File: config.mk
export PLATFORM = asap7
export DESIGN_NAME = alu_exec_seq_flat
export DESIGN_NICKNAME = d
export VERILOG_FILES = /design/src/rtl/alu_exec_seq_if.sv /design/src/rtl/alu_exec_seq.sv /design/src/flat_wrapper.sv
export SDC_FILE = /design/constraint.sdc
export NUM_CORES = 1
export LEC_CHECK = 0
export BUFFER_PORTS_ARGS = -buffer_cell BUFx2_ASAP7_75t_R
export CAP_MARGIN = 40
export CORE_UTILIZATION = 55
export CORNER = BC
export DETAILED_ROUTE_END_ITERATION = 12
export HOLD_SLACK_MARGIN = 8.0
export MAX_ROUTING_LAYER = M5
export PLACE_DENSITY = 0.87
export SETUP_SLACK_MARGIN = 10.0
export SYNTH_ARGS = -nofsm -noshare
export SYNTH_HDL_FRONTEND = slang
export SYNTH_SLANG_ARGS = --single-unit
File: constraint.sdc
# times in ps, capacitances in fF
create_clock -name clk -period 830 [get_ports clk]
set_input_delay 83 -clock clk [delete_from_list [all_inputs] [get_ports clk]]
set_output_delay 83 -clock clk [all_outputs]
set_load 2 [all_outputs]
File: src/rtl/alu_exec_seq_if.sv
// Request/response bundle for alu_exec_seq: decode-side request with
// valid/ready, and writeback-side result with valid/ready.
// The master drives requests and consumes results; the slave is the execute unit.
interface alu_exec_seq_if #(
    parameter int XLEN = 32
);
    logic            in_valid;
    logic            in_ready;
    logic [2:0]      funct3;
    logic [6:0]      funct7;
    logic [1:0]      alu_op;
    logic [XLEN-1:0] rs1_data;
    logic [XLEN-1:0] rs2_data;
    logic            out_valid;
    logic            out_ready;
    logic [4:0]      alu_ctrl;
    logic [XLEN-1:0] result;
    logic            illegal;

    modport master (
        output in_valid, funct3, funct7, alu_op, rs1_data, rs2_data, out_ready,
        input  in_ready, out_valid, alu_ctrl, result, illegal
    );

    modport slave (
        input  in_valid, funct3, funct7, alu_op, rs1_data, rs2_data, out_ready,
        output in_ready, out_valid, alu_ctrl, result, illegal
    );
endinterface

File: src/rtl/alu_exec_seq.sv
// alu_exec_seq: handshaked integer execute unit.
// Decodes funct3/funct7/alu_op into a registered control code and computes
// the result. Base RV32I/RV64I ops complete in one cycle. When the macro
// M_EXT_EN is defined, M-extension multiply/divide runs on an iterative
// one-bit-per-cycle sequencer (IDLE -> MUL/DIV -> DONE); otherwise the
// sequencer is removed and funct7=0000001 decodes as illegal.
module alu_exec_seq #(
    parameter int XLEN  = 32,
    parameter int CNT_W = $clog2(XLEN) + 1
) (
    input  logic          clk,
    input  logic          nreset,
    alu_exec_seq_if.slave bus
);
    localparam int SH_W = $clog2(XLEN);

    // One-cycle base operation selected by alu_ctrl[3:0].
    function automatic logic [XLEN-1:0] alu_base(
        input logic [3:0]      op,
        input logic [XLEN-1:0] a,
        input logic [XLEN-1:0] b,
        input logic [SH_W-1:0] sh
    );
        case (op)
            4'b0000: return a + b;
            4'b1000: return a - b;
            4'b0001: return a << sh;
            4'b0010: return {{(XLEN-1){1'b0}}, ($signed(a) < $signed(b))};
            4'b0011: return {{(XLEN-1){1'b0}}, (a < b)};
            4'b0100: return a ^ b;
            4'b0101: return a >> sh;
            4'b1101: return $signed(a) >>> sh;
            4'b0110: return a | b;
            4'b0111: return a & b;
            default: return '0;
        endcase
    endfunction

    // Output registers
    logic            out_valid_q;
    logic [XLEN-1:0] result_q;
    logic [4:0]      ctrl_q;
    logic            illegal_q;

    // Decode results
    logic [4:0]      dec_ctrl;
    logic            dec_illegal;
    logic [XLEN-1:0] base_res;
    logic            accept;

    // Decode the request into a control code and legality flag.
    always_comb begin
        // NOTE: every variable gets a default first so no path leaves it unassigned (no latch).
        dec_ctrl    = '0;
        dec_illegal = 1'b0;
        case (bus.alu_op)
            2'b00: dec_ctrl = 5'b00000;
            2'b01: dec_ctrl = 5'b01000;
            2'b10: begin
                if (bus.funct7 == 7'b0000000) begin
                    dec_ctrl = {2'b00, bus.funct3};
                end else if (bus.funct7 == 7'b0100000) begin
                    // Only ADD->SUB and SRL->SRA have an alternate form.
                    dec_ctrl    = {2'b01, bus.funct3};
                    dec_illegal = !((bus.funct3 == 3'b000) || (bus.funct3 == 3'b101));
                end else if (bus.funct7 == 7'b0000001) begin
`ifdef M_EXT_EN
                    dec_ctrl = {2'b10, bus.funct3};
`else
                    dec_ctrl    = 5'b10000;
                    dec_illegal = 1'b1;
`endif
                end else begin
                    dec_illegal = 1'b1;
                end
            end
            default: dec_ctrl = {1'b0, (bus.funct3 == 3'b101) ? bus.funct7[5] : 1'b0, bus.funct3};
        endcase
        base_res = dec_illegal ? '0
                 : alu_base(dec_ctrl[3:0], bus.rs1_data, bus.rs2_data, bus.rs2_data[SH_W-1:0]);
    end

    assign bus.out_valid = out_valid_q;
    assign bus.result    = result_q;
    assign bus.alu_ctrl  = ctrl_q;
    assign bus.illegal   = illegal_q;
    assign accept        = bus.in_valid & bus.in_ready;

`ifdef M_EXT_EN
    typedef enum logic [1:0] {S_IDLE, S_MUL, S_DIV, S_DONE} state_t;

    state_t          state;
    logic [CNT_W-1:0] cnt;
    logic [XLEN-1:0] acc_hi;     // product high word / partial remainder
    logic [XLEN-1:0] acc_lo;     // multiplier then product low word / quotient
    logic [XLEN-1:0] opd;        // multiplicand or divisor magnitude
    logic            neg_a;
    logic            neg_b;
    logic            div_zero;
    logic [2:0]      m_f3;

    logic            sgn_a, sgn_b, ent_neg_a, ent_neg_b;
    logic [XLEN-1:0] mag_a, mag_b;
    logic [XLEN:0]   mul_sum;
    logic [XLEN:0]   rem_shift;
    logic [XLEN-1:0] rem_diff;
    logic            div_ge;
    logic [2*XLEN-1:0] prod_fix;
    logic [XLEN-1:0] quo, rem;
    logic [XLEN-1:0] m_result;

    // Operand conditioning, one iteration step of each sequencer, and sign fix-up.
    always_comb begin
        sgn_a = 1'b0;
        sgn_b = 1'b0;
        case (bus.funct3)
            3'b001, 3'b100, 3'b110: begin sgn_a = 1'b1; sgn_b = 1'b1; end
            3'b010:                 sgn_a = 1'b1;
            default: ;
        endcase
        ent_neg_a = sgn_a & bus.rs1_data[XLEN-1];
        ent_neg_b = sgn_b & bus.rs2_data[XLEN-1];
        mag_a     = ent_neg_a ? -bus.rs1_data : bus.rs1_data;
        mag_b     = ent_neg_b ? -bus.rs2_data : bus.rs2_data;

        mul_sum   = {1'b0, acc_hi} + {1'b0, (acc_lo[0] ? opd : '0)};

        rem_shift = {acc_hi, acc_lo[XLEN-1]};
        div_ge    = rem_shift >= {1'b0, opd};
        // When div_ge holds the difference is below the divisor and fits XLEN bits.
        rem_diff  = rem_shift[XLEN-1:0] - opd;

        prod_fix  = (neg_a ^ neg_b) ? -{acc_hi, acc_lo} : {acc_hi, acc_lo};
        quo       = (neg_a ^ neg_b) ? -acc_lo : acc_lo;
        rem       = neg_a ? -acc_hi : acc_hi;   // remainder sign follows the dividend

        case (m_f3)
            3'b000:                 m_result = prod_fix[XLEN-1:0];
            3'b001, 3'b010, 3'b011: m_result = prod_fix[2*XLEN-1:XLEN];
            3'b100, 3'b101:         m_result = div_zero ? '1 : quo;
            default:                m_result = rem;
        endcase
    end

    assign bus.in_ready = nreset & (state == S_IDLE) & (!out_valid_q | bus.out_ready);

    // Sequencer and output registers.
    always_ff @(posedge clk or negedge nreset) begin
        if (!nreset) begin
            state       <= S_IDLE;
            cnt         <= '0;
            out_valid_q <= 1'b0;
            result_q    <= '0;
            ctrl_q      <= '0;
            illegal_q   <= 1'b0;
            // NOTE: datapath registers are reset too; they are few and this keeps X out of simulation.
            acc_hi      <= '0;
            acc_lo      <= '0;
            opd         <= '0;
            neg_a       <= 1'b0;
            neg_b       <= 1'b0;
            div_zero    <= 1'b0;
            m_f3        <= '0;
        end else begin
            // NOTE: non-blocking assignments; a later load in this block overrides the consume below.
            if (out_valid_q && bus.out_ready) out_valid_q <= 1'b0;
            case (state)
                S_IDLE: begin
                    if (accept) begin
                        if (dec_ctrl[4] && !dec_illegal) begin
                            acc_hi   <= '0;
                            cnt      <= '0;
                            neg_a    <= ent_neg_a;
                            neg_b    <= ent_neg_b;
                            m_f3     <= bus.funct3;
                            div_zero <= (bus.rs2_data == '0);
                            if (bus.funct3[2]) begin
                                acc_lo <= mag_a;
                                opd    <= mag_b;
                                state  <= S_DIV;
                            end else begin
                                acc_lo <= mag_b;
                                opd    <= mag_a;
                                state  <= S_MUL;
                            end
                        end else begin
                            result_q    <= base_res;
                            ctrl_q      <= dec_ctrl;
                            illegal_q   <= dec_illegal;
                            out_valid_q <= 1'b1;
                        end
                    end
                end
                S_MUL: begin
                    acc_hi <= mul_sum[XLEN:1];
                    acc_lo <= {mul_sum[0], acc_lo[XLEN-1:1]};
                    cnt    <= cnt + 1'b1;
                    if (cnt == CNT_W'(XLEN - 1)) state <= S_DONE;
                end
                S_DIV: begin
                    acc_hi <= div_ge ? rem_diff : rem_shift[XLEN-1:0];
                    acc_lo <= {acc_lo[XLEN-2:0], div_ge};
                    cnt    <= cnt + 1'b1;
                    if (cnt == CNT_W'(XLEN - 1)) state <= S_DONE;
                end
                S_DONE: begin
                    if (!out_valid_q || bus.out_ready) begin
                        result_q    <= m_result;
                        ctrl_q      <= {2'b10, m_f3};
                        illegal_q   <= 1'b0;
                        out_valid_q <= 1'b1;
                        state       <= S_IDLE;
                    end
                end
                default: state <= S_IDLE;
            endcase
        end
    end
`else
    assign bus.in_ready = nreset & (!out_valid_q | bus.out_ready);

    // Output registers: load on accept, clear on consume.
    always_ff @(posedge clk or negedge nreset) begin
        if (!nreset) begin
            out_valid_q <= 1'b0;
            result_q    <= '0;
            ctrl_q      <= '0;
            illegal_q   <= 1'b0;
        end else begin
            // NOTE: non-blocking assignments; a later load in this block overrides the consume below.
            if (out_valid_q && bus.out_ready) out_valid_q <= 1'b0;
            if (accept) begin
                result_q    <= base_res;
                ctrl_q      <= dec_ctrl;
                illegal_q   <= dec_illegal;
                out_valid_q <= 1'b1;
            end
        end
    end
`endif
endmodule

File: src/flat_wrapper.sv
// flat-port wrapper written by rule: the top's interface ports become plain ports
module alu_exec_seq_flat 
#(
    parameter int XLEN  = 32,
    parameter int CNT_W = $clog2(XLEN) + 1
)
  (clk, nreset, bus_in_valid, bus_funct3, bus_funct7, bus_alu_op, bus_rs1_data, bus_rs2_data, bus_out_ready, bus_in_ready, bus_out_valid, bus_alu_ctrl, bus_result, bus_illegal);
  alu_exec_seq_if #(.XLEN(XLEN)) bus_i ();
  input  logic clk;
  input  logic nreset;
  input wire logic [$bits(bus_i.in_valid)-1:0] bus_in_valid;
  input wire logic [$bits(bus_i.funct3)-1:0] bus_funct3;
  input wire logic [$bits(bus_i.funct7)-1:0] bus_funct7;
  input wire logic [$bits(bus_i.alu_op)-1:0] bus_alu_op;
  input wire logic [$bits(bus_i.rs1_data)-1:0] bus_rs1_data;
  input wire logic [$bits(bus_i.rs2_data)-1:0] bus_rs2_data;
  input wire logic [$bits(bus_i.out_ready)-1:0] bus_out_ready;
  output wire logic [$bits(bus_i.in_ready)-1:0] bus_in_ready;
  output wire logic [$bits(bus_i.out_valid)-1:0] bus_out_valid;
  output wire logic [$bits(bus_i.alu_ctrl)-1:0] bus_alu_ctrl;
  output wire logic [$bits(bus_i.result)-1:0] bus_result;
  output wire logic [$bits(bus_i.illegal)-1:0] bus_illegal;
  assign bus_i.in_valid = bus_in_valid;
  assign bus_i.funct3 = bus_funct3;
  assign bus_i.funct7 = bus_funct7;
  assign bus_i.alu_op = bus_alu_op;
  assign bus_i.rs1_data = bus_rs1_data;
  assign bus_i.rs2_data = bus_rs2_data;
  assign bus_i.out_ready = bus_out_ready;
  assign bus_in_ready = bus_i.in_ready;
  assign bus_out_valid = bus_i.out_valid;
  assign bus_alu_ctrl = bus_i.alu_ctrl;
  assign bus_result = bus_i.result;
  assign bus_illegal = bus_i.illegal;
  alu_exec_seq #(.XLEN(XLEN), .CNT_W(CNT_W)) u_core (.clk(clk), .nreset(nreset), .bus(bus_i));
endmodule
==> flow_metrics.env, run 1 <==
export IMPL_finalHoldViolCount=0
export IMPL_portBuffers=119
export IMPL_synth_top_area_share_pct=11.58
export IMPL_finalCritPeriodShare_pct=51.49
export IMPL_cts_buffers=5
export IMPL_drive_gt1_share_pct=44.79
export IMPL_period_needed_ps=427.4
export IMPL_outcome="finished, final reports clean"
export IMPL_antenna_cells=0
export IMPL_endpoint_kind="register"
export IMPL_relSlewSlack_pct=42.47
export IMPL_rsz0062_at_grt="false"
export IMPL_drv_slew=0
export IMPL_cts_path_max_buffers=2
export IMPL_wl_per_cell_um=2.977
export IMPL_syn_inst=1611
export IMPL_grt_pass1_vias=14390
export IMPL_clock_root_buffer="BUFx4"
export IMPL_async_flop_share_pct=100.0
export IMPL_coreArea_sq_um=309.9
export IMPL_worst_pin_slew_ps=184.1
export IMPL_drv_cap=0
export IMPL_grt_pass1_wl_mm=7.795
export IMPL_clock_sinks=39
export IMPL_hp_class="reg2reg"
export IMPL_finalClockSkew_ps=1.145
export IMPL_ios=120
export IMPL_via_per_inst=9.592
export IMPL_via_count=17070
export IMPL_cp_max_fo=47
export IMPL_dpl_hpwl_mm=4.183
export IMPL_clkTransAtPathRegs_ps=16
export IMPL_dieArea_sq_um=387.9
export IMPL_yosysTopAreaCell="AO21x1"
export IMPL_ys_seq_area_share_pct=8.584
export IMPL_placed_cell_area_sq_um=177.9
export IMPL_ys_types=48
export IMPL_cp_common_cell="AO21x1"
export IMPL_ys_flop_type="DFFASRHQNx1"
export IMPL_ant_nets=0
export IMPL_arrival_ps=455
export IMPL_place_congestion=0.8523
export IMPL_cts_tree="done"
export IMPL_slowest_delay_ps=78
export IMPL_path_buf_inv=2
export IMPL_yosys_top_cells_area="AO21x1 12%, OA211x2 9.1%, DFFASRHQNx1 8.6%, AND2x2 7.3%, OA21x2 5.7%"
export IMPL_p_per_area_nw_per_um2=2967
export IMPL_clkLatencyLatePin_ps=41
export IMPL_post_cts_setup_buffer_count=0
export IMPL_grt_usage_pct=20.49
export IMPL_cts_repair_resized=0
export IMPL_drc_errors=0
export IMPL_crit_family="compound AO/OA/AOI/OAI gates"
export IMPL_firstDrtPassIters=4
export IMPL_fin_area_sq_um=178.9
export IMPL_peakVddDrop_mv=1.124
export IMPL_grt_max_degree=69
export IMPL_synth_seq_cells=39
export IMPL_critPathKind="in2reg"
export IMPL_yosysWarnings=1
export IMPL_synth_area_sq_um=172.2
export IMPL_syn_avg_cell_area_sq_um=0.1069
export IMPL_setup_viol=0
export IMPL_fmax_mhz=2340
export IMPL_num_rows=65
export IMPL_cellLeakagePower_nw=115.9
export IMPL_layout_common_cells="228 x AO21x1, 144 x AND2x2, 135 x OA211x2"
export IMPL_drtIter0Drc=673
export IMPL_die_w_um=19.70
export IMPL_cp_slowest_cell="INVx2"
export IMPL_start_kind="input port"
export IMPL_syn_to_final_growth_pct=3.851
export IMPL_mostFrequentLayoutCell="AO21x1"
export IMPL_routed_wl_mm=5.299
export IMPL_die_h_um=19.70
export IMPL_initial_core_util_pct=55.58
export IMPL_grt_remaining_overflow=0
export IMPL_htree_levels=2
export IMPL_worstPathCellList="BUFx2 > INVx2 > AO21x1 > AND4x1 > OR3x2 > AO221x1 > AO221x2 > AO21x1 > XOR2x2 > AO22x1 > OA22x2"
export IMPL_ctsHoldBuffers=0
export IMPL_setup_tns_final_ps=0
export IMPL_fin_nets=1732
export IMPL_required_ps=858
power breakdown:
part / internal (mW) / switching [mW]
registers: 0.0755 / 0.00638
clock network: 0.0279 / 0.0231
logic: 0.191 / 0.207
area by class of cell:
cell class | instances | area [sq um]
Multi-Input combinational cell | 1306 | 141.2
Fill cell | 1549 | 131.0
Sequential cell | 39 | 14.78
Timing Repair Buffer | 130 | 10.82
Inverter | 129 | 5.686
Tap cell | 130 | 3.791
Tie cell | 39 | 1.706
Clock buffer | 7 | 0.9185
stage by stage:
| step | power [mW] | setup slack [ps] | hold WS (ps) | utilization, % | instances |
|---|---|---|---|---|---|
| after floorplan | 0.4078 | 401.8 | 37.27 | - | 1649 |
| after global placement | 0.4667 | 360.7 | 39.05 | 56.90 | 1768 |
| after detailed placement | 0.4727 | 363.5 | 38.88 | 57.42 | 1773 |
| after CTS | 0.5228 | 405.8 | 39.03 | 57.72 | 1780 |
| after global routing | 0.5420 | 401.6 | 40.72 | 57.72 | 1780 |
| final | 0.5308 | 402.6 | 39.29 | 57.72 | 1780 |
worst reg2reg max path: stages (launching register included):
cell         delay (ps)
DFFASRHQNx1          50
OA21x2               26
NAND2x1              70
NOR2x1               94
AND2x2               54
AND2x2               19
AO221x1              21
sequential cells by signal (all words and copies together), names as in the netlist:
signal,count
u_core.bus.alu_ctrl,5
u_core.bus.out_valid,1
u_core.bus.illegal,1
u_core.bus.result,32
cell usage after synthesis, types with 3 or more instances:
cell type and count:
NOR3x1 7, OR5x1 4, AO31x2 3, OR3x1 67
XNOR2x1 4, OR2x2 37, OA222x2 5, MAJx2 60
OAI22x1 18, XOR2x2 27, AND5x1 5, NAND2x1 91
AO32x1 13, XNOR2x2 50, OA211x2 135, AO22x1 15
INVx1 126, INVx2 3, BUFx3 14, AOI21x1 26
AO221x1 29, OAI21x1 32, OA31x2 4, AO211x2 4
AOI22x1 15, OR4x1 17, AND4x1 15, AO21x1 228
BUFx6f 3, OA33x2 4, BUFx4f 5, AOI211x1 7
NOR2x1 61, DFFASRHQNx1 39, OA22x2 16, AO222x2 5
AND2x2 144, OA21x2 97, AND3x1 47, BUFx2 114
cell families after synthesis:
kind of cell | share of synthesized area (%)
AOI/OAI and AO/OA | 43.24
and+or+nand+nor | 26.34
buffers and inverters | 9.430
xor gates and xnor gates | 7.576
adders and majority gates | 4.808
DFF | 8.584
other | 0.02540
metal layers:
layer  share of wire (%)  GRT usage [%]  wire (um)
M7                     0              -          0
M6                     0              -          0
M5                   5.2          4.267        276
M4                    20          6.107       1085
M3                    46          31.39       2437
M2                    28          34.84       1499
path summary, 6_finish.rpt:
check	slack, ps	startpoint	depth (start not counted)	end
setup / recovery	403	bus_rs2_data[4]	11	u_core.bus.result[28]$_DFFE_PN0P_
hold / removal	39	u_core.bus.result[31]$_DFFE_PN0P_	1	u_core.bus.result[31]$_DFFE_PN0P_
setup reg to reg	492	u_core.bus.out_valid$_DFFE_PN0P_	6	u_core.bus.result[26]$_DFFE_PN0P_
hold reg to reg	39	u_core.bus.result[31]$_DFFE_PN0P_	1	u_core.bus.result[31]$_DFFE_PN0P_
max in group asynchronous	735	nreset	1	u_core.bus.result[15]$_DFFE_PN0P_
min in group asynchronous	60	nreset	1	u_core.bus.alu_ctrl[1]$_DFFE_PN0P_
Note: power is estimated with default switching activity, not from simulation.
==> run 2: changes to the inputs <==
==> constraint.sdc (replaced) <==
# times in ps, capacitances in fF
create_clock -name clk -period 401 [get_ports clk]
set_input_delay 40.1 -clock clk [delete_from_list [all_inputs] [get_ports clk]]
set_output_delay 40.1 -clock clk [all_outputs]
set_load 2 [all_outputs]
==> run 2 against run 1 <==
Effect of this change:
- sequential power rose by 110%
- combinational power grew 110%
- global-route usage down 0.13 points
- total power is 110% higher
==> flow_metrics.env, run 2 (synthesis gave the netlist of run 1 again) <==
export IMPL_finalClockSkew_ps=2.934
export IMPL_required_ps=429
export IMPL_swShare_pct=45.13
export IMPL_clock_sinks=39
export IMPL_reg2regPathDepth=6
export IMPL_die_h_um=19.70
export IMPL_via_count=17110
export IMPL_start_kind="input port"
export IMPL_power_frac_clock_pct=9.4
export IMPL_drv_cap=0
export IMPL_cts_tree="done"
export IMPL_via_per_inst=9.513
export IMPL_setup_tns_final_ps=0
export IMPL_grt_remaining_overflow=0
export IMPL_endpoint_kind="register"
export IMPL_outcome="finished, final reports clean"
export IMPL_clock_root_buffer="BUFx4"
export IMPL_initial_core_util_pct=55.58
export IMPL_critPathKind="in2reg"
export IMPL_peakVddDrop_mv=2.456
export IMPL_p_per_area_nw_per_um2=6084
export IMPL_portBuffers=119
export IMPL_wl_per_cell_um=2.921
export IMPL_cts_path_max_buffers=2
export IMPL_grt_pass1_wl_mm=7.778
export IMPL_seq_power_share_pct=15.5
export IMPL_hp_class="in2reg"
export IMPL_syn_to_final_growth_pct=4.283
export IMPL_p_switching_mw=0.4932
export IMPL_routed_wl_mm=5.255
export IMPL_drc_errors=0
export IMPL_fmax_mhz=3128
export IMPL_mostFrequentLayoutCell="AO21x1"
export IMPL_finalHoldViolCount=0
export IMPL_hold_start="bus_out_ready"
export IMPL_drive_gt1_share_pct=45.42
export IMPL_finalCritPeriodShare_pct=79.71
export IMPL_period_needed_ps=319.6
export IMPL_clkLatencyLatePin_ps=43
export IMPL_ant_nets=0
export IMPL_cts_buffers=5
export IMPL_antenna_cells=0
export IMPL_clkTransAtPathRegs_ps=20
export IMPL_fillers=1571
export IMPL_worst_pin_slew_ps=130.4
export IMPL_dieArea_sq_um=387.9
export IMPL_drtIter0Drc=728
export IMPL_htree_levels=2
export IMPL_num_rows=65
export IMPL_hold_depth=3
export IMPL_grt_usage_pct=20.36
export IMPL_p_comb_share_pct=75.2
export IMPL_arrival_ps=348
export IMPL_ff2ff_setup_slack_ps=173
export IMPL_relSlewSlack_pct=59.25
export IMPL_cp_max_fo=62
export IMPL_place_congestion=0.8753
export IMPL_drv_slew=0
export IMPL_fin_nets=1750
export IMPL_hold_worst_slack_ps=14.17
export IMPL_r2r_end="u_core.bus.result[26]$_DFFE_PN0P_"
export IMPL_ios=120
export IMPL_coreArea_sq_um=309.9
export IMPL_layout_common_cells="228 x AO21x1, 144 x AND2x2, 135 x OA211x2"
export IMPL_holdPathEnd="u_core.bus.out_valid$_DFFE_PN0P_"
export IMPL_setup_viol=0
export IMPL_dpl_hpwl_mm=4.204
export IMPL_largest_reg_flops=32
export IMPL_grt_pass1_vias=14250
export IMPL_die_w_um=19.70
export IMPL_firstDrtPassIters=4
export IMPL_rsz0062_at_grt="false"
export IMPL_internal_power_mw=0.5995
export IMPL_grt_max_degree=74
export IMPL_reg2reg_from="u_core.bus.out_valid$_DFFE_PN0P_"
export IMPL_cellLeakagePower_nw=116.6
[run 2: worst max-delay path, cell delays in order]
cell and delay [ps]:
BUFx2 22, INVx1 11, BUFx6f 20, OA211x2 56
AO21x1 24, AO21x1 26, AND2x2 19, AO211x2 22
OAI22x1 12, OR4x1 24, OA21x2 20, AO221x1 15
[run 2: repair_timing]
action | in CTS | in global routing
resized for setup | 0 | 0
hold buffers | 1 | 0
hold endpoints to repair | 1 | 0
setup buffers | 0 | 0
[run 2: worst max-delay path by stage]
| stage | start | endpoint | slack, ps |
|---|---|---|---|
| 5_1_grt | bus_rs1_data[0] | u_core.bus.result[28]$_DFFE_PN0P_ | 90 |
| 3_3_place_gp | bus_rs1_data[0] | u_core.bus.result[28]$_DFFE_PN0P_ | 57 |
| 4_1_cts | bus_rs1_data[1] | u_core.bus.result[28]$_DFFE_PN0P_ | 99 |
| 2_1_floorplan | bus_rs2_data[0] | u_core.bus.result[28]$_DFFE_PN0P_ | 16 |
| 6_report | bus_rs2_data[1] | u_core.bus.result[0]$_DFFE_PN0P_ | 81 |
| 3_5_place_dp | bus_rs1_data[1] | u_core.bus.result[28]$_DFFE_PN0P_ | 55 |
[run 2: power by group through the flow]
stage	combinational (mW)	sequential (mW)	clock, mW
2_1_floorplan	0.673	0.171	0
3_3_place_gp	0.796	0.172	0
3_5_place_dp	0.804	0.173	0
4_1_cts	0.806	0.169	0.102
5_1_grt	0.839	0.171	0.107
6_report	0.821	0.169	0.102
[run 2: metal layers]
metal	vias to the layer above	global-route usage (%)	routed length [um]
M6	0	-	0
M5	0	3.000	210
M2	8829	35.71	1516
M7	-	-	0
M4	260	4.338	1021
M1	5923	-	-
M3	2102	32.49	2507
[run 2: layout make-up]
| type | instances | area [sq um] | share of cell area (%) |
|---|---|---|---|
| multi-input cells | 1306 | 141.2 | 78.59 |
| flip-flops and latches | 39 | 14.78 | 8.231 |
| repair buffers | 148 | 11.56 | 6.437 |
| inverters | 129 | 5.686 | 3.166 |
| well taps | 130 | 3.791 | 2.111 |
| tie cells | 39 | 1.706 | 0.9498 |
| clock buffers | 6 | 0.7436 | 0.4140 |
| clock inverters | 2 | 0.1750 | 0.09741 |
[run 2: stage by stage]
| step | instances | utilization, % | setup slack [ps] | instance area [sq um] | total power, mW |
|---|---|---|---|---|---|
| 6_report | 1799 | 57.96 | 81.36 | 179.6 | 1.093 |
| 5_1_grt | 1799 | 57.96 | 89.56 | 179.6 | 1.117 |
| 4_1_cts | 1799 | 57.96 | 99.00 | 179.6 | 1.077 |
| 3_5_place_dp | 1790 | 57.64 | 55.24 | 178.6 | 0.9766 |
| 3_3_place_gp | 1790 | 57.64 | 56.60 | 178.6 | 0.9678 |
| 2_1_floorplan | 1649 | - | 15.74 | 173.9 | 0.8440 |
==> run 3: changes to the inputs <==
--- a/config.mk
+++ b/config.mk
@@ -5,6 +5,7 @@
 export SDC_FILE = /design/constraint.sdc
 export NUM_CORES = 1
 export LEC_CHECK = 0
+export ABC_AREA = 1
 export BUFFER_PORTS_ARGS = -buffer_cell BUFx2_ASAP7_75t_R
 export CAP_MARGIN = 40
 export CORE_UTILIZATION = 55
@@ -12,7 +13,7 @@
 export DETAILED_ROUTE_END_ITERATION = 12
 export HOLD_SLACK_MARGIN = 8.0
 export MAX_ROUTING_LAYER = M5
-export PLACE_DENSITY = 0.87
+export PLACE_DENSITY = 0.86
 export SETUP_SLACK_MARGIN = 10.0
 export SYNTH_ARGS = -nofsm -noshare
 export SYNTH_HDL_FRONTEND = slang
==> constraint.sdc (replaced) <==
# times in ps, capacitances in fF
create_clock -name clk -period 314 [get_ports clk]
set_input_delay 31.4 -clock clk [delete_from_list [all_inputs] [get_ports clk]]
set_output_delay 31.4 -clock clk [all_outputs]
set_load 2 [all_outputs]
==> run 3 against run 2 <==
Effect of this change:
- total power rose by 49%
- combinational power up 56%
- area after synthesis is 33% higher
- hold slack lost 6.5 ps
- cell area rose by 34%
- clock power increased by 25%
- worst setup slack got worse by 24 ps
- highest routed layer unchanged
==> flow_metrics.env, run 3 <==
export IMPL_ant_nets=0
export IMPL_worst_pin_slew_ps=179.4
export IMPL_start_kind="register"
export IMPL_cp_slowest_cell="DFFASRHQNx1"
export IMPL_layout_common_cells="364 x NAND2x1, 339 x OAI21x1, 324 x AOI21x1"
export IMPL_clock_root_buffer="BUFx4"
export IMPL_firstDrtPassIters=4
export IMPL_clkTransAtPathRegs_ps=17
export IMPL_grt_max_degree=65
export IMPL_post_place_ws_ps=26.32
export IMPL_via_count=20730
export IMPL_wl_per_cell_um=2.823
export IMPL_grt_remaining_overflow=0
export IMPL_mostFrequentLayoutCell="NAND2x1"
export IMPL_htree_levels=2
export IMPL_ff2ff_setup_slack_ps=57
export IMPL_seq_power_share_pct=13.4
export IMPL_finalCritPeriodShare_pct=81.70
export IMPL_reg2reg_from="u_core.bus.out_valid$_DFFE_PN0P_"
export IMPL_dieArea_sq_um=500.5
export IMPL_cp_startpoint="u_core.bus.out_valid$_DFFE_PN0P_"
export IMPL_fin_ws_ps=57.47
export IMPL_clock_sinks=39
export IMPL_worstPathCellList="OA21x2 > AND2x2 > INVx1 > AO21x1 > INVx2 > OAI21x1 > NAND2x1"
export IMPL_hp_class="in2async"
export IMPL_cts_tree="done"
export IMPL_critPathKind="reg2reg"
export IMPL_drtIter0Drc=517
export IMPL_period_needed_ps=256.5
export IMPL_die_h_um=22.37
export IMPL_finalHoldViolCount=0
export IMPL_synth_top_area_share_pct=17.32
export IMPL_setup_viol=0
export IMPL_power_frac_clock_pct=7.9
export IMPL_p_switching_mw=0.9137
export IMPL_cp_max_fo=16
export IMPL_cts_repair_resized=0
export IMPL_drc_errors=0
export IMPL_rsz0062_at_grt="false"
export IMPL_initial_core_util_pct=55.52
export IMPL_grt_pass1_wl_mm=10.21
export IMPL_yosysTopAreaCell="OAI21x1"
export IMPL_p_comb_share_pct=78.7
export IMPL_dpl_hpwl_mm=5.996
export IMPL_die_w_um=22.37
export IMPL_num_rows=75
export IMPL_setup_tns_final_ps=0
export IMPL_async_flop_share_pct=100.0
export IMPL_hold_worst_slack_ps=7.627
export IMPL_cts_path_max_buffers=2
export IMPL_crit_family="compound AO/OA/AOI/OAI gates"
export IMPL_drv_slew=0
export IMPL_yosys_top_cells_area="OAI21x1 17%, AOI21x1 17%, NAND2x1 14%, NOR2x1 9.4%, DFFASRHQNx1 6.5%"
export IMPL_r2r_end="u_core.bus.result[20]$_DFFE_PN0P_"
export IMPL_fin_nets=2404
export IMPL_drv_cap=0
export IMPL_coreArea_sq_um=411.2
export IMPL_ys_types=36
export IMPL_slowest_delay_ps=49
export IMPL_grt_usage_pct=21.08
export IMPL_cts_buffers=5
export IMPL_arrival_ps=285
export IMPL_reg2regPathDepth=7
export IMPL_via_per_inst=8.384
export IMPL_syn_inst=2227
export IMPL_largest_reg_flops=32
export IMPL_place_congestion=0.8641
export IMPL_syn_to_final_growth_pct=5.308
export IMPL_fillers=2042
export IMPL_peakVddDrop_mv=4.732
export IMPL_grt_pass1_vias=17920
export IMPL_ys_flop_type="DFFASRHQNx1"
export IMPL_ios=120
export IMPL_required_ps=343
export IMPL_internal_power_mw=0.7176
export IMPL_drive_gt1_share_pct=18.38
export IMPL_cp_depth=7
export IMPL_crit_end="u_core.bus.result[20]$_DFFE_PN0P_"
export IMPL_multi_input_area_sq_um=191.7
export IMPL_cellLeakagePower_nw=140.4
export IMPL_clkLatencyLatePin_ps=42
export IMPL_portBuffers=119
export IMPL_routed_wl_mm=6.981
export IMPL_seqCellArea_sq_um=14.78
export IMPL_p_per_area_nw_per_um2=6786
export IMPL_finalClockSkew_ps=2.366
export IMPL_outcome="finished, final reports clean"
export IMPL_endpoint_kind="register"
export IMPL_antenna_cells=0
export IMPL_path_buf_inv=2
export IMPL_yosysMostFrequentCell="NAND2x1"
export IMPL_yosysWarnings=1
export IMPL_fmax_mhz=3898
export IMPL_syn_avg_cell_area_sq_um=0.1025
export IMPL_synth_common_cells="364 x NAND2x1, 339 x OAI21x1, 324 x AOI21x1"
export IMPL_synth_seq_cells=39
export IMPL_swShare_pct=56.01
export IMPL_relSlewSlack_pct=43.95
export IMPL_ys_seq_area_share_pct=6.476
export IMPL_post_cts_setup_buffer_count=0
export IMPL_synth_area_sq_um=228.3
[run 3: changes by cell type in the layout (fill, tap and decap cells not counted), sizes merged, moves of 59 or more]
| cell | previous run | this run |
|---|---|---|
| OAI21 | 32 | 339 |
| AOI21 | 26 | 324 |
| NAND2 | 93 | 368 |
| NOR2 | 61 | 248 |
| INV | 131 | 274 |
| OA211 | 135 | 0 |
| AO21 | 228 | 130 |
| AND2 | 144 | 62 |
| OR3 | 69 | 7 |
| MAJ | 60 | 1 |
[run 3: how the worst min path moves through the flow]
stage	start	to
global placement	u_core.bus.result[4]$_DFFE_PN0P_	u_core.bus.result[4]$_DFFE_PN0P_
detailed placement	u_core.bus.result[4]$_DFFE_PN0P_	u_core.bus.result[4]$_DFFE_PN0P_
global route	nreset	u_core.bus.out_valid$_DFFE_PN0P_
finish	nreset	u_core.bus.result[4]$_DFFE_PN0P_
CTS	nreset	u_core.bus.out_valid$_DFFE_PN0P_
floorplan	nreset	u_core.bus.alu_ctrl[0]$_DFFE_PN0P_
[run 3: worst register-to-register path, stage by stage, from the launching register on]
cell	delay (ps)
DFFASRHQNx1	49
OA21x2	22
AND2x2	27
INVx1	28
AO21x1	27
INVx2	37
OAI21x1	40
NAND2x1	15
[run 3: layout make-up]
class                           instances  share of cell area, %
Tie cell                               39                 0.7096
Timing Repair Buffer                  177                  6.168
Multi-Input combinational cell       1786                  79.72
Sequential cell                        39                  6.150
Inverter                              274                  5.058
Tap cell                              150                  1.820
Clock buffer                            8                 0.3700
[run 3: layer usage]
layer	vias up	GRT usage (%)	routed length, um
M4	282	6.710	1298
M5	0	4.840	378
M2	10830	35.17	2029
M6	0	-	0
M3	2131	32.32	3275
M7	-	-	0
M1	7488	-	-
[run 3: per-stage QoR]
stage          total power, mW  area, sq um  utilization, %  cells
4_1_cts                  1.606        240.4           58.47   2473
6_report                 1.631        240.4           58.47   2473
5_1_grt                  1.667        240.4           58.47   2473
3_3_place_gp             1.464        239.4           58.22   2463
2_1_floorplan            1.262        229.9               -   2265
3_5_place_dp             1.480        239.4           58.22   2463
[run 3: logic make-up after synthesis]
| logic type | count (synthesis) | synth area share (%) |
|---|---|---|
| simple gates | 797 | 33.24 |
| fa+ha+maj | 3 | 0.2363 |
| xor+xnor | 84 | 5.902 |
| other cells | 1 | 0.01916 |
| flops | 39 | 6.476 |
| buf+inv | 401 | 9.548 |
| compound gates | 902 | 44.58 |
[run 3: repair_timing]
action                                 4_1_cts  5_1_grt
endpoints found under the hold margin        1        0
setup endpoints to repair                    0        0
hold buffers                                 2        0
[run 3: power by group through the flow]
stage / Sequential (mW) / Combinational, mW / Clock, mW
global placement: 0.222 / 1.24 / 0
global route: 0.221 / 1.31 / 0.132
finish: 0.219 / 1.28 / 0.128
detailed placement: 0.224 / 1.26 / 0
CTS: 0.219 / 1.26 / 0.128
floorplan: 0.219 / 1.04 / 0
